===== config.mk =====
export PLATFORM = ihp-sg13g2
export DESIGN_NAME = prng_bank
export DESIGN_NICKNAME = d
export VERILOG_FILES = /design/src/rtl/prng_pkg.sv /design/src/rtl/prng_lane.sv /design/src/rtl/prng_bank.sv
export SDC_FILE = /design/constraint.sdc
export NUM_CORES = 1
export LEC_CHECK = 0
export ABC_CLOCK_PERIOD_IN_PS = 1300
export BUFFER_PORTS_ARGS = -buffer_cell sg13g2_buf_2
export CAP_MARGIN = 20
export CORE_UTILIZATION = 45
export CTS_BUF_LIST = sg13g2_buf_2
export DETAILED_ROUTE_END_ITERATION = 10
export HOLD_SLACK_MARGIN = 0.06
export PLACE_DENSITY_LB_ADDON = 0.15
export SLEW_MARGIN = 20
export SYNTH_ARGS = -nofsm -noshare
export SYNTH_HDL_FRONTEND = slang
export SYNTH_HIERARCHICAL = 1
export SYNTH_SLANG_ARGS = --single-unit

===== constraint.sdc =====
create_clock -name clk -period 1.3 [get_ports clk]
set_input_delay 0.13 -clock clk [delete_from_list [all_inputs] [get_ports clk]]
set_output_delay 0.13 -clock clk [all_outputs]
set_load 0.02 [all_outputs]

===== src/rtl/prng_pkg.sv =====
// Shared constants and helpers for the PRNG bank: LFSR taps per word width and the
// Galois step function used by every lane.
package prng_pkg;

  localparam logic [63:0] TAP_W16 = 64'h0000_0000_0000_B400;
  localparam logic [63:0] TAP_W32 = 64'h0000_0000_8020_0003;
  localparam logic [63:0] TAP_W64 = 64'hD800_0000_0000_0000;
  localparam int unsigned CNT_W   = 16;

  function automatic logic [63:0] tap_for(input int unsigned width);
    case (width)
      16:      return TAP_W16;
      32:      return TAP_W32;
      64:      return TAP_W64;
      default: return 64'd0;
    endcase
  endfunction

  // Galois right-shift step; callers pass the state zero-extended to 64 bits
  function automatic logic [63:0] next_state(input logic [63:0] s, input logic [63:0] tap);
    return (s >> 1) ^ (s[0] ? tap : 64'd0);
  endfunction

  function automatic int unsigned sel_w(input int unsigned n);
    return (n > 1) ? $clog2(n) : 1;
  endfunction

endpackage


===== src/rtl/prng_lane.sv =====
// One generator channel: LFSR state, draw counter, valid strobe and output word.
// Optional per-lane output mask when PRNG_MASK_EN is defined.
module prng_lane
  import prng_pkg::*;
#(
  parameter int unsigned      WIDTH    = 32,
  parameter logic [WIDTH-1:0] RST_SEED = '1,
  parameter logic [WIDTH-1:0] DEF_SEED = '1,
  parameter logic [WIDTH-1:0] TAP      = '0
) (
  input  logic             clk,
  input  logic             rst_n,
  input  logic             req_i,
  input  logic             seed_we_i,
  input  logic [WIDTH-1:0] seed_i,
`ifdef PRNG_MASK_EN
  input  logic             mask_we_i,
  input  logic [WIDTH-1:0] mask_i,
`endif
  output logic [WIDTH-1:0] rnd_o,
  output logic             valid_o,
  output logic [CNT_W-1:0] cnt_o
);

  logic [WIDTH-1:0] r_state;
  logic [WIDTH-1:0] w_next;
  logic [WIDTH-1:0] w_seed;
  logic [WIDTH-1:0] w_rnd;

`ifdef PRNG_MASK_EN
  logic [WIDTH-1:0] r_mask;

  always_ff @(posedge clk or negedge rst_n) begin
    if (!rst_n)         r_mask <= '1;
    else if (mask_we_i) r_mask <= mask_i;
  end
`endif

  // All-zero state would lock the LFSR, so a zero seed falls back to the default
  always_comb begin
    w_next = WIDTH'(next_state(64'(r_state), 64'(TAP)));
    w_seed = (seed_i == '0) ? DEF_SEED : seed_i;
`ifdef PRNG_MASK_EN
    w_rnd  = w_next & r_mask;
`else
    w_rnd  = w_next;
`endif
  end

  // Seed write has priority over a draw in the same cycle
  always_ff @(posedge clk or negedge rst_n) begin
    if (!rst_n) begin
      r_state <= RST_SEED;
      rnd_o   <= '0;
      valid_o <= 1'b0;
      cnt_o   <= '0;
    end else begin
      valid_o <= 1'b0;
      if (seed_we_i) begin
        r_state <= w_seed;
        cnt_o   <= '0;
      end else if (req_i) begin
        r_state <= w_next;
        rnd_o   <= w_rnd;
        valid_o <= 1'b1;
        cnt_o   <= cnt_o + CNT_W'(1);
      end
    end
  end

endmodule


===== src/rtl/prng_bank.sv =====
// Bank of NUM_CH independent Galois-LFSR generators with per-channel seeding.
// Define PRNG_MASK_EN to add per-channel output masks (mask_we_i / mask_i).
module prng_bank
  import prng_pkg::*;
#(
  parameter int unsigned NUM_CH       = 4,
  parameter int unsigned WIDTH        = 32,
  parameter logic [31:0] DEFAULT_SEED = 32'h0000_ACE1
) (
  input  logic                      clk,
  input  logic                      rst_n,
  input  logic [NUM_CH-1:0]         req_i,
  input  logic                      seed_we_i,
  input  logic [sel_w(NUM_CH)-1:0]  seed_ch_i,
  input  logic [WIDTH-1:0]          seed_i,
`ifdef PRNG_MASK_EN
  input  logic                      mask_we_i,
  input  logic [WIDTH-1:0]          mask_i,
`endif
  output logic [NUM_CH*WIDTH-1:0]   rnd_o,
  output logic [NUM_CH-1:0]         valid_o,
  output logic [NUM_CH*CNT_W-1:0]   cnt_o
);

  localparam int unsigned      SEL_W = sel_w(NUM_CH);
  localparam logic [WIDTH-1:0] TAP   = WIDTH'(tap_for(WIDTH));
  localparam logic [WIDTH-1:0] DSEED = WIDTH'(DEFAULT_SEED);

  if (WIDTH != 16 && WIDTH != 32 && WIDTH != 64) begin : g_bad_width
    $error("prng_bank: WIDTH must be 16, 32 or 64");
  end
  if (NUM_CH < 1 || NUM_CH > 16) begin : g_bad_num_ch
    $error("prng_bank: NUM_CH must be in 1..16");
  end

  logic [NUM_CH-1:0] w_sel;

  // Out-of-range channel selects match no lane and are dropped
  for (genvar k = 0; k < NUM_CH; k++) begin : g_ch
    localparam logic [WIDTH-1:0] XSEED = DSEED ^ WIDTH'(k);
    localparam logic [WIDTH-1:0] RSEED = (XSEED == '0) ? DSEED : XSEED;

    assign w_sel[k] = (seed_ch_i == SEL_W'(k));

    prng_lane #(
      .WIDTH    (WIDTH),
      .RST_SEED (RSEED),
      .DEF_SEED (DSEED),
      .TAP      (TAP)
    ) u_lane (
      .clk       (clk),
      .rst_n     (rst_n),
      .req_i     (req_i[k]),
      .seed_we_i (seed_we_i & w_sel[k]),
      .seed_i    (seed_i),
`ifdef PRNG_MASK_EN
      .mask_we_i (mask_we_i & w_sel[k]),
      .mask_i    (mask_i),
`endif
      .rnd_o     (rnd_o[k*WIDTH +: WIDTH]),
      .valid_o   (valid_o[k]),
      .cnt_o     (cnt_o[k*CNT_W +: CNT_W])
    );
  end

endmodule


# ---- Word-level counts from Yosys, hierarchy flattened
# Cells that the tools add are included.
# W data, S select, Z words.
dict set report op_classes {
  n_addsub 4
  eq_ne 3
  n_mux 29
  n_bitwise 12
  reduce_logical 10
}
# cell n
set ops {}
lappend ops {{$mux W32} 13}
lappend ops {{$mux W16} 8}
lappend ops {{$xor A31 B32 Y32} 4}
lappend ops {{$add A16 B1 Y16 const B} 4}
lappend ops {{$logic_not A32 Y1} 1}
lappend ops {{$mux W1} 8}
lappend ops {{$reduce_and A2 Y1} 4}
lappend ops {{$reduce_bool A2 Y1} 4}
lappend ops {{$and A1 B1 Y1} 4}
lappend ops {{$eq A2 B2 Y1 const B} 2}
lappend ops {{$not A1 Y1} 4}
lappend ops {{$eq A2 B1 Y1 const B} 1}
lappend ops {{$logic_not A2 Y1} 1}
dict set report word_totals {
  ff_bits 324
  input_bits 41
  output_inout_bits 196
  elab_cells 74
}

# ---- Logic depth before layout (Yosys ltp)
# Gate-level depths: netlist (run 1).
dict set report depth {
  word_depth 4
  mapped_depth 8
  depth_no_buf 6
}

# ---- Cells and area by module
# The synthesis (run 1) kept the hierarchy.
# module n_inst cells_per_inst area_each_um2 seq_area_each_um2
set by_module_without_submodules {}
lappend by_module_without_submodules {{prng_lane (g_ch[2].u_lane)} 1 355 6715.1 3968.1}
lappend by_module_without_submodules {{prng_lane (g_ch[0].u_lane)} 1 354 6691.5 3968.1}
lappend by_module_without_submodules {{prng_lane (g_ch[3].u_lane)} 1 352 6689.7 3968.1}
lappend by_module_without_submodules {{prng_lane (g_ch[1].u_lane)} 1 355 6684.2 3968.1}
lappend by_module_without_submodules {prng_bank 1 6 76.2 0.0}

# ---- Worst setup path before layout (run 1)
# Ideal clock, no wire load.
dict set report synth_timing {
  path_type {register to register}
  startpoint {reg g_ch[2].u_lane.cnt_o[1]}
  endpoint {reg g_ch[2].u_lane.cnt_o[13]}
  setup_ns 0.122
  t_arrival_ns 0.991
  t_required_ns 1.178
  setup_slack_ns 0.188
  path_stages_with_launch 5
  n_path_buf 0
  period_less_slack_ns 1.112
  cell_sequence {dfrbpq_1 > nand4_1 > or2_1 > nor4_2 > mux2_1}
}
dict set report synth_via {
  elab_chain_len 3
}
# element line
set synth_rtl {}
lappend synth_rtl {{start, declared} prng_lane.sv:22} ;# output logic [CNT_W-1:0] cnt_o
lappend synth_rtl {{start signal, assigned} prng_lane.sv:66} ;# cnt_o <= cnt_o + CNT_W'(1);
lappend synth_rtl {{$add A16 B1 Y16} prng_lane.sv:66}
lappend synth_rtl {{$mux W16} prng_lane.sv:62} ;# end else if (req_i) begin
lappend synth_rtl {{$mux W16} prng_lane.sv:59} ;# if (seed_we_i) begin
# No other way between the ends. The select of a mux whose other input is x is not followed.
# A chain may end at the register's enable or synchronous reset.

# ---- Worst setup path after layout (run 1)
dict set report layout_timing {
  startpoint {reg g_ch[1].u_lane.cnt_o[5]}
  endpoint {reg g_ch[1].u_lane.cnt_o[15]}
}
dict set report layout_via {
  elab_chain_len 3
}
# element line
set layout_rtl {}
lappend layout_rtl {{start, declared} prng_lane.sv:22}
lappend layout_rtl {{start signal, assigned} prng_lane.sv:66}
lappend layout_rtl {{$add A16 B1 Y16} prng_lane.sv:66}
lappend layout_rtl {{$mux W16} prng_lane.sv:62}
lappend layout_rtl {{$mux W16} prng_lane.sv:59}
# No other way between the ends. The select of a mux whose other input is x is not followed.

==> results of run 1 <==
-- stage by stage --
stage | util [%] | hold WS [ns] | setup slack (ns)
after global routing | 54.20 | 0.1704 | 0.05294
after global placement | 51.15 | 0.2738 | 0.01424
after CTS | 54.17 | 0.07185 | 0.1243
after detailed placement | 51.15 | 0.2755 | -0.01995
final | 54.20 | 0.2355 | 0.1384
after floorplan | - | 0.2038 | 0.1876
-- cells in the mapped netlist (all sizes together) (12+ instances only) --
master and count:
nand2 178, a21oi 117, nor2b 60, dfrbpq 324
xnor2 27, nor2 75, or3 12, nand2b 62
xor2 31, nand3 22, buf 90, nor4 38
nand4 24, a21o 16, inv 24, and2 15
o21ai 175, mux2 108
-- final cells by class --
type | count | area [µm²]
fillers | 3329 | 27020
repair buffers | 511 | 4765
inverters | 24 | 137.9
multi-input cells | 984 | 10080
clock buffers | 97 | 880.0
clock inverters | 41 | 232.2
flip-flops and latches | 324 | 15870
-- power by group through the flow --
stage,Combinational (mW),Sequential (mW),Clock (mW)
floorplan,2.03,17.9,0
global placement,4.52,17.5,0
detailed placement,4.57,17.6,0
CTS,4.67,17.4,4.09
global route,5.06,17.5,4.54
finish,4.63,17.3,4.06
-- cell families after synthesis --
family | after synthesis | synth area share (%)
buffers and inverters | 114 | 3.358
XOR/XNOR | 58 | 3.135
AND/OR/NAND/NOR | 508 | 16.41
flip-flops | 324 | 59.10
multiplexers | 108 | 7.296
AO/OA/AOI/OAI | 310 | 10.70
-- state kept, by name (all words and copies together), names as in the netlist --
register / count
g_ch.u_lane/cnt_o: 64
g_ch.u_lane/r_state: 128
g_ch.u_lane/rnd_o: 128
g_ch.u_lane/valid_o: 4
-- placed cells by master (no fill, tap or decap), drive strengths merged --
| cell | count |
|---|---|
| or2 | 4 |
| a21o | 16 |
| nand3 | 22 |
| a21oi | 117 |
| nor4 | 38 |
| xnor2 | 27 |
| mux2 | 108 |
| buf | 566 |
| dlygate4sd3 | 42 |
| a22oi | 2 |
| xor2 | 31 |
| and2 | 15 |
| nor2b | 60 |
| and4 | 8 |
| inv | 65 |
| nor3 | 8 |
| nor2 | 75 |
| nand4 | 24 |
| dfrbpq | 324 |
| o21ai | 175 |
| and3 | 2 |
| or3 | 12 |
| nand2b | 62 |
| nand2 | 178 |
-- metal layers --
layer	vias up	global-route usage (%)	routed length (µm)
Metal2	5555	24.03	31940
Metal4	13	0.4476	1542
Metal5	-	0.008930	115
Metal3	184	16.40	27090
Metal1	6195	-	-
-- final timing paths --
path | from | to | slack, ns | depth (start not counted)
min in group clk | req_i[0] | g_ch[0].u_lane/cnt_o[0]$_DFFE_PN0P_ | 0.27 | 4
worst min register to register | g_ch[2].u_lane/rnd_o[9]$_DFFE_PN0P_ | g_ch[2].u_lane/rnd_o[9]$_DFFE_PN0P_ | 0.29 | 2
max in group asynchronous | rst_n | g_ch[1].u_lane/cnt_o[3]$_DFFE_PN0P_ | 0.55 | 4
worst max-delay path | g_ch[1].u_lane/cnt_o[5]$_DFFE_PN0P_ | g_ch[1].u_lane/cnt_o[15]$_DFFE_PN0P_ | 0.14 | 5
worst min-delay path | rst_n | g_ch[1].u_lane/cnt_o[14]$_DFFE_PN0P_ | 0.24 | 2
worst max register to register | g_ch[1].u_lane/cnt_o[5]$_DFFE_PN0P_ | g_ch[1].u_lane/cnt_o[15]$_DFFE_PN0P_ | 0.14 | 5
==> flow_summary.json, run 1 <==
{
  "status": "finished with violations",
  "violations": "fanout limit",
  "power_density_nw_per_um2": 814.4,
  "grt_pass1_wl_mm": 90.98,
  "cp_max_fo": 4,
  "cts_buffer_depth": 3,
  "postCtsSetupRepairBufs": 0,
  "start_util_pct": 45.53,
  "routedWlPerCell_um": 30.63,
  "ys_seq_area_share_pct": 59.10,
  "intPower_mw": 19.95,
  "grt-ovfl-total": 0,
  "synth_top_area_share_pct": 59.10,
  "hp-class": "primary input to async pin",
  "syn-num-nets": 1463,
  "endpoint_kind": "flop",
  "max_freq_ghz": 0.8608,
  "ys_warn_count": 7,
  "ctsRootBufferMaster": "buf_2",
  "cts_hold_buffers": 41,
  "syn_area_um2": 26860,
  "fp.dieH_um": 279.3,
  "rsz0062_at_grt": "false",
  "hold_viol": 0,
  "core_area_um2": 58990,
  "grt_pass1_vias": 12400,
  "setup_tns_ns": 0,
  "critPathMaxStageDelay_ns": 0.26,
  "place_area_um2": 30170,
  "path_cells": "nand4_1 > nor4_1 > buf_1 > nand3_1 > a21oi_1",
  "dp.cells": 1801,
  "sw_frac_of_total_pct": 23.36,
  "power_frac_comb_pct": 17.8,
  "crit_buf_inv": 1,
  "ctsResizeCount": 0,
  "die_x_um": 279.3,
  "ir_drop_mv": 12.05,
  "ys_seq_elements": 324,
  "antenna_found_initial": 1,
  "clock_latency_ns": 0.49,
  "required_ns": 1.67,
  "ioPinCount": 237,
  "seq_power_share_pct": 66.6,
  "die_area_um2": 78010,
  "gp_congestion": 0.5296,
  "ant_nets": 0,
  "nWellTaps": 0,
  "dp_hpwl_mm": 45.20,
  "fin_worst_skew_ns": 0.02059,
  "clk_pin_slew_ns": 0.06,
  "period_needed_ns": 1.162,
  "via_count": 11950,
  "stdcell_count": 1981,
  "row_count": 64,
  "p_leak_nw": 1853,
  "drt-initial-drc-count": 644,
  "drive_above_1_share_pct": 20.19,
  "via_per_inst": 6.031,
  "dominantRegCellSynth": "dfrbpq_1",
  "synth_area_leaders": "dfrbpq_1 59%, mux2_1 7.3%, o21ai_1 5.9%",
  "synthCells": 1422,
  "yosys.area.top_type": "dfrbpq_1",
  "layout.nets": 1980,
  "clock_sinks": 324,
  "setup_viol": 0,
  "tightest_slew_ns": 0.2702,
  "grt_max_degree": 17,
  "drt_first_pass_iters": 4,
  "grt_use_total_pct": 10.04,
  "port_buffers": 236,
  "start_kind": "flop",
  "drv_fanout": 1,
  "switching_power_mw": 6.082,
  "crit_family": "simple AND/OR/NAND/NOR gates",
  "ys_types": 31,
  "finalMaxSlewViolations": 0,
  "critPathKind": "flop to flop",
  "drc": 0,
  "cts_tree": "built",
  "n_antenna_cell": 0,
  "power_mw": 26.04,
  "numCtsBuffers": 94,
  "wl_mm": 60.68,
  "fin_crit_sh_pct": 89.36,
  "p_clk_share_pct": 15.6,
  "stdcell_area_um2": 31970,
  "arrival_ns": 1.53,
  "syn_area_per_cell_um2": 18.89,
  "max_cap_violations": 0,
  "htree_levels": 4,
  "crit_slowest_cell": "nand4_1",
  "areaGrowthSynthToFinish_pct": 19.04,
  "maxSlewHeadroom_pct": 89.22
}
Power figures use the tool's default switching activity.
==> run 2, diff against run 1 <==
- CELL_PAD_IN_SITES_DETAIL_PLACEMENT: default -> 1
- CELL_PAD_IN_SITES_GLOBAL_PLACEMENT: default -> 1
- CTS_CLUSTER_DIAMETER: default -> 200
==> run 2 against run 1 <==
The run now ends clean. Register-to-register slack lost 0.05 ns. Worst hold slack better by 0.022 ns. Utilization fell by 0.88 points. Critical path depth down 1. Sequential power about the same. Via count is 1.0% lower. Combinational power rose by 0.9%. Sequential share of layout area rose by 0.82 points. Maximum frequency down 4.2%. Largest power group unchanged.
==> flow_summary.json, run 2 (synthesis results as in run 1) <==
{
  "dp.cells": 1805,
  "r2r_end": "g_ch[1].u_lane/cnt_o[12]$_DFFE_PN0P_",
  "place_area_um2": 30260,
  "cp_max_fo": 4,
  "gp_congestion": 0.5098,
  "rrSetupSlack_ns": 0.09,
  "clk_pin_slew_ns": 0.09,
  "ctsResizeCount": 0,
  "hold_viol": 0,
  "final_common_cell": "dfrbpq_1",
  "fin_crit_sh_pct": 93.27,
  "areaGrowthSynthToFinish_pct": 17.11,
  "critPathKind": "flop to flop",
  "timing.critical_path.depth": 4,
  "nWellTaps": 0,
  "start_util_pct": 45.53,
  "max_cap_violations": 0,
  "maxSlewHeadroom_pct": 88.84,
  "htree_levels": 3,
  "place_ws_ns": -0.02851,
  "path_cells": "nand4_1 > or2_1 > nor3_1 > mux2_1",
  "ir_drop_mv": 9.310,
  "die_area_um2": 78010,
  "clock_sinks": 324,
  "ant_nets": 0,
  "endpoint_kind": "flop",
  "grt_pass1_wl_mm": 94.74,
  "cts_buffer_depth": 3,
  "fp.dieH_um": 279.3,
  "core_area_um2": 58990,
  "status": "complete, no violations",
  "grt_pass1_vias": 12530,
  "drt_first_pass_iters": 4,
  "fin_worst_skew_ns": 0.03148,
  "routedWlPerCell_um": 33.22,
  "hp-class": "primary input to flop",
  "port_buffers": 236,
  "stdcell_count": 1905,
  "hold_end": "g_ch[0].u_lane/cnt_o[0]$_DFFE_PN0P_",
  "crit_family": "simple AND/OR/NAND/NOR gates",
  "drt-initial-drc-count": 649,
  "setup_viol": 0,
  "period_needed_ns": 1.212,
  "most-common-layout-cells": "324 x dfrbpq_1, 317 x buf_2, 197 x buf_1",
  "setup_tns_ns": 0,
  "critPathMaxStageDelay_ns": 0.29,
  "crit_slowest_cell": "nand4_1",
  "setup_ws_ns": 0.08754,
  "numCtsBuffers": 50,
  "arrival_ns": 1.61,
  "start_kind": "flop",
  "hold_slack_ns": 0.2575,
  "layout.nets": 1940,
  "grt_use_total_pct": 10.47,
  "row_count": 64,
  "die_x_um": 279.3,
  "crit_buf_inv": 0,
  "hp-start": "req_i[0]",
  "drv_fanout": 0,
  "antenna_found_initial": 1,
  "via_per_inst": 6.209,
  "regToRegStartpoint": "g_ch[1].u_lane/cnt_o[5]$_DFFE_PN0P_",
  "post-route-util_pct": 53.32,
  "required_ns": 1.69,
  "clock_latency_ns": 0.49,
  "grt_max_degree": 9,
  "grt-ovfl-total": 0,
  "reg_top3": "g_ch.u_lane/r_state x128, g_ch.u_lane/rnd_o x128, g_ch.u_lane/cnt_o x64",
  "hold_depth": 4,
  "tightest_slew_ns": 0.2799,
  "power_density_nw_per_um2": 792.8,
  "n_antenna_cell": 0,
  "dp_hpwl_mm": 48.23,
  "n_fill_cell": 3808,
  "drc": 0,
  "ioPinCount": 237,
  "stdcell_area_um2": 31450,
  "max_freq_ghz": 0.8248,
  "wl_mm": 63.28,
  "via_count": 11830,
  "finalMaxSlewViolations": 0,
  "power_mw": 24.94,
  "rsz0062_at_grt": "false",
  "drive_above_1_share_pct": 18.06,
  "p_leak_nw": 1734,
  "ctsRootBufferMaster": "buf_2",
  "cts_tree": "built",
  "reg2regPathDepth": 4
}
[run 2: worst max-delay path by stage]
| stage | start | to | slack (ns) |
|---|---|---|---|
| floorplan | g_ch[2].u_lane/cnt_o[1]$_DFFE_PN0P_ | g_ch[2].u_lane/cnt_o[13]$_DFFE_PN0P_ | 0.19 |
| global placement | seed_ch_i[1] | g_ch[2].u_lane/cnt_o[10]$_DFFE_PN0P_ | 0.04 |
| detailed placement | seed_ch_i[1] | g_ch[2].u_lane/cnt_o[10]$_DFFE_PN0P_ | -0.03 |
| CTS | g_ch[0].u_lane/cnt_o[5]$_DFFE_PN0P_ | g_ch[0].u_lane/cnt_o[14]$_DFFE_PN0P_ | 0.04 |
| global route | g_ch[0].u_lane/cnt_o[5]$_DFFE_PN0P_ | g_ch[0].u_lane/cnt_o[11]$_DFFE_PN0P_ | 0.003 |
| finish | g_ch[1].u_lane/cnt_o[5]$_DFFE_PN0P_ | g_ch[1].u_lane/cnt_o[12]$_DFFE_PN0P_ | 0.09 |
[run 2: routing by layer]
metal   wire length (µm)  GRT usage, %  share of wire [%]
Metal2             34340         26.23                 54
Metal3             27590         16.42                 44
Metal4              1318        0.1492                2.1
Metal5                21             0              0.033
[run 2: power breakdown]
| group | switching, mW | internal [mW] |
|---|---|---|
| combinational | 2.49 | 2.18 |
| clock | 2.16 | 0.878 |
| sequential | 1.13 | 16.1 |
[run 2: cell type report]
| cell class | instances | area [µm²] | area share (%) |
|---|---|---|---|
| Clock buffer | 57 | 517.1 | 1.644 |
| Clock inverter | 1 | 10.89 | 0.03461 |
| Inverter | 24 | 137.9 | 0.4384 |
| Multi-Input combinational cell | 984 | 10080 | 32.06 |
| Sequential cell | 324 | 15870 | 50.47 |
| Timing Repair Buffer | 515 | 4830 | 15.36 |
[run 2: what timing repair did]
item / in CTS / in global routing
setup buffers: 0 / 2
endpoints found under the hold margin: 136 / 0
hold buffers: 40 / 0
setup endpoints to repair: 0 / 4
[run 2: worst register-to-register path, delay by kind of cell (launching register included)]
family	cells	stage delay, ns
mux	1	0.19
simple gates	3	0.68
flops	1	0.25
==> run 3, diff against run 2 <==
- CORE_UTILIZATION: 45 -> 47
==> run 3 against run 2 <==
Global-route usage is 0.060 points higher. Clock-buffer cell count stayed put. Sequential share of layout area is 0.27 points lower. Flip-flop and latch count stayed put. Routed wire length is 1.9% lower. Register-to-register slack hardly changed. Non-clock buffer count is 10 higher. Maximum frequency is 0.59% lower. Combinational power is 2% higher. Via count is 0.90% lower. Critical path depth stayed put. Critical path type unchanged.
==> flow_summary.json, run 3 (synthesis results as in run 1) <==
{
  "clock_latency_ns": 0.48,
  "seq_power_share_pct": 68.9,
  "power_density_nw_per_um2": 788.8,
  "die_area_um2": 75100,
  "reg_top3": "g_ch.u_lane/r_state x128, g_ch.u_lane/rnd_o x128, g_ch.u_lane/cnt_o x64",
  "most-common-layout-cells": "324 x dfrbpq_1, 320 x buf_2, 193 x buf_1",
  "port_buffers": 236,
  "crit_family": "simple AND/OR/NAND/NOR gates",
  "via_count": 11720,
  "start_kind": "flop",
  "ir_drop_mv": 13.40,
  "reg2regPathDepth": 4,
  "via_per_inst": 6.121,
  "required_ns": 1.67,
  "clock_sinks": 324,
  "numCtsBuffers": 50,
  "wl_mm": 62.10,
  "start_util_pct": 48.04,
  "drv_fanout": 0,
  "power_frac_comb_pct": 19.0,
  "grt_pass1_vias": 12470,
  "grt-ovfl-total": 0,
  "max_freq_ghz": 0.8199,
  "row_count": 62,
  "antenna_found_initial": 1,
  "die_x_um": 274.0,
  "hold_depth": 5,
  "fp.dieH_um": 274.0,
  "nWellTaps": 0,
  "crit_buf_inv": 0,
  "endpoint_kind": "flop",
  "maxSlewHeadroom_pct": 88.80,
  "regToRegStartpoint": "g_ch[1].u_lane/cnt_o[2]$_DFFE_PN0P_",
  "core_area_um2": 55910,
  "path_cells": "nand4_1 > or2_1 > nor3_1 > mux2_1",
  "dp_hpwl_mm": 47.39,
  "fin_crit_sh_pct": 93.82,
  "tightest_slew_ns": 0.2808,
  "htree_levels": 3,
  "arrival_ns": 1.59,
  "sw_frac_of_total_pct": 23.04,
  "drive_above_1_share_pct": 18.59,
  "hold_viol": 0,
  "n_antenna_cell": 0,
  "ctsRootBufferMaster": "buf_2",
  "hp-class": "primary input to flop",
  "p_leak_nw": 1526,
  "status": "complete, no violations",
  "clk_pin_slew_ns": 0.09,
  "switching_power_mw": 5.747,
  "ant_nets": 0,
  "cts_buffer_depth": 3,
  "cts_tree": "built",
  "drc": 0,
  "hp-start": "seed_ch_i[1]",
  "metal3_length_mm": 26.86,
  "cp_max_fo": 4,
  "layout.nets": 1950,
  "grt_max_degree": 9,
  "p_clk_share_pct": 12.1,
  "critPathMaxStageDelay_ns": 0.25,
  "intPower_mw": 19.19,
  "drt-initial-drc-count": 422,
  "period_needed_ns": 1.220,
  "route.metal4.wl_mm": 1.129,
  "drt_first_pass_iters": 4,
  "max_cap_violations": 0,
  "crit_slowest_cell": "dfrbpq_1",
  "stdcell_area_um2": 31620,
  "critPathKind": "flop to flop",
  "ioPinCount": 237,
  "wl_metal2_mm": 34.01,
  "finalMaxSlewViolations": 0,
  "rsz0062_at_grt": "false",
  "final_common_cell": "dfrbpq_1",
  "place_area_um2": 30360,
  "hold_slack_ns": 0.1281,
  "hold_end": "g_ch[0].u_lane/rnd_o[27]$_DFFE_PN0P_",
  "setup_tns_ns": 0,
  "gp_congestion": 0.5216,
  "fin_worst_skew_ns": 0.02827,
  "rrSetupSlack_ns": 0.08,
  "r2r_end": "g_ch[1].u_lane/cnt_o[10]$_DFFE_PN0P_",
  "areaGrowthSynthToFinish_pct": 17.74,
  "setup_viol": 0,
  "grt_use_total_pct": 10.53,
  "grt_pass1_wl_mm": 93.80,
  "routedWlPerCell_um": 32.43
}
-- run 3: power by group through the flow --
stage | Sequential, mW | Combinational, mW | Clock [mW]
final | 17.2 | 4.75 | 3.01
after global routing | 17.4 | 5.20 | 3.41
after CTS | 17.2 | 4.81 | 3.06
after detailed placement | 17.5 | 4.70 | 0
after global placement | 17.5 | 4.60 | 0
after floorplan | 17.9 | 2.03 | 0
-- run 3: cell type report --
class                   count  area (µm²)
clock inverters             1       10.89
repair buffers            525        5000
inverters                  24       137.9
flip-flops and latches    324       15870
multi-input cells         984       10080
fillers                  3580       24290
clock buffers              57       517.1
-- run 3: metal layers --
metal | global-route usage (%) | vias to the layer above | part of all wire [%]
Metal1 | - | 6116 | -
Metal3 | 16.50 | 136 | 43
Metal2 | 26.51 | 5461 | 55
Metal4 | 0.09639 | 8 | 1.8
Metal5 | 0.01812 | - | 0.16
-- run 3: how the worst max path moves through the flow --
stage	end	cells after the start	slack, ns	from
after global routing	g_ch[1].u_lane/cnt_o[10]$_DFFE_PN0P_	4	0.005	g_ch[1].u_lane/cnt_o[2]$_DFFE_PN0P_
after floorplan	g_ch[2].u_lane/cnt_o[13]$_DFFE_PN0P_	4	0.19	g_ch[2].u_lane/cnt_o[1]$_DFFE_PN0P_
final	g_ch[1].u_lane/cnt_o[10]$_DFFE_PN0P_	4	0.08	g_ch[1].u_lane/cnt_o[2]$_DFFE_PN0P_
after global placement	g_ch[2].u_lane/cnt_o[5]$_DFFE_PN0P_	8	0.1	seed_we_i
after CTS	g_ch[1].u_lane/r_state[30]$_DFFE_PN0P_	8	0.01	seed_ch_i[0]
after detailed placement	g_ch[0].u_lane/rnd_o[27]$_DFFE_PN0P_	5	0.06	rst_n
-- run 3: repair_timing --
item / 4_1_cts / 5_1_grt
setup buffers: 0 / 4
hold endpoints to repair: 127 / 0
hold buffers: 42 / 0
setup endpoints to repair: 0 / 4
resized for setup: 0 / 2
-- run 3: worst register-to-register path: stages, from the launching register on --
cell	delay [ns]
dfrbpq_1	0.25
nand4_1	0.25
or2_1	0.22
nor3_1	0.19
mux2_1	0.21
-- run 3: metrics by stage --
step | util (%) | instances | worst slack (ns) | power (mW)
finish | 56.56 | 1915 | 0.08031 | 24.94
global route | 56.56 | 1915 | 0.004720 | 25.97
CTS | 56.47 | 1911 | 0.01341 | 25.08
detailed placement | 54.30 | 1811 | 0.06319 | 22.23
global placement | 54.29 | 1810 | 0.09641 | 22.10
floorplan | - | 1422 | 0.1876 | 19.88
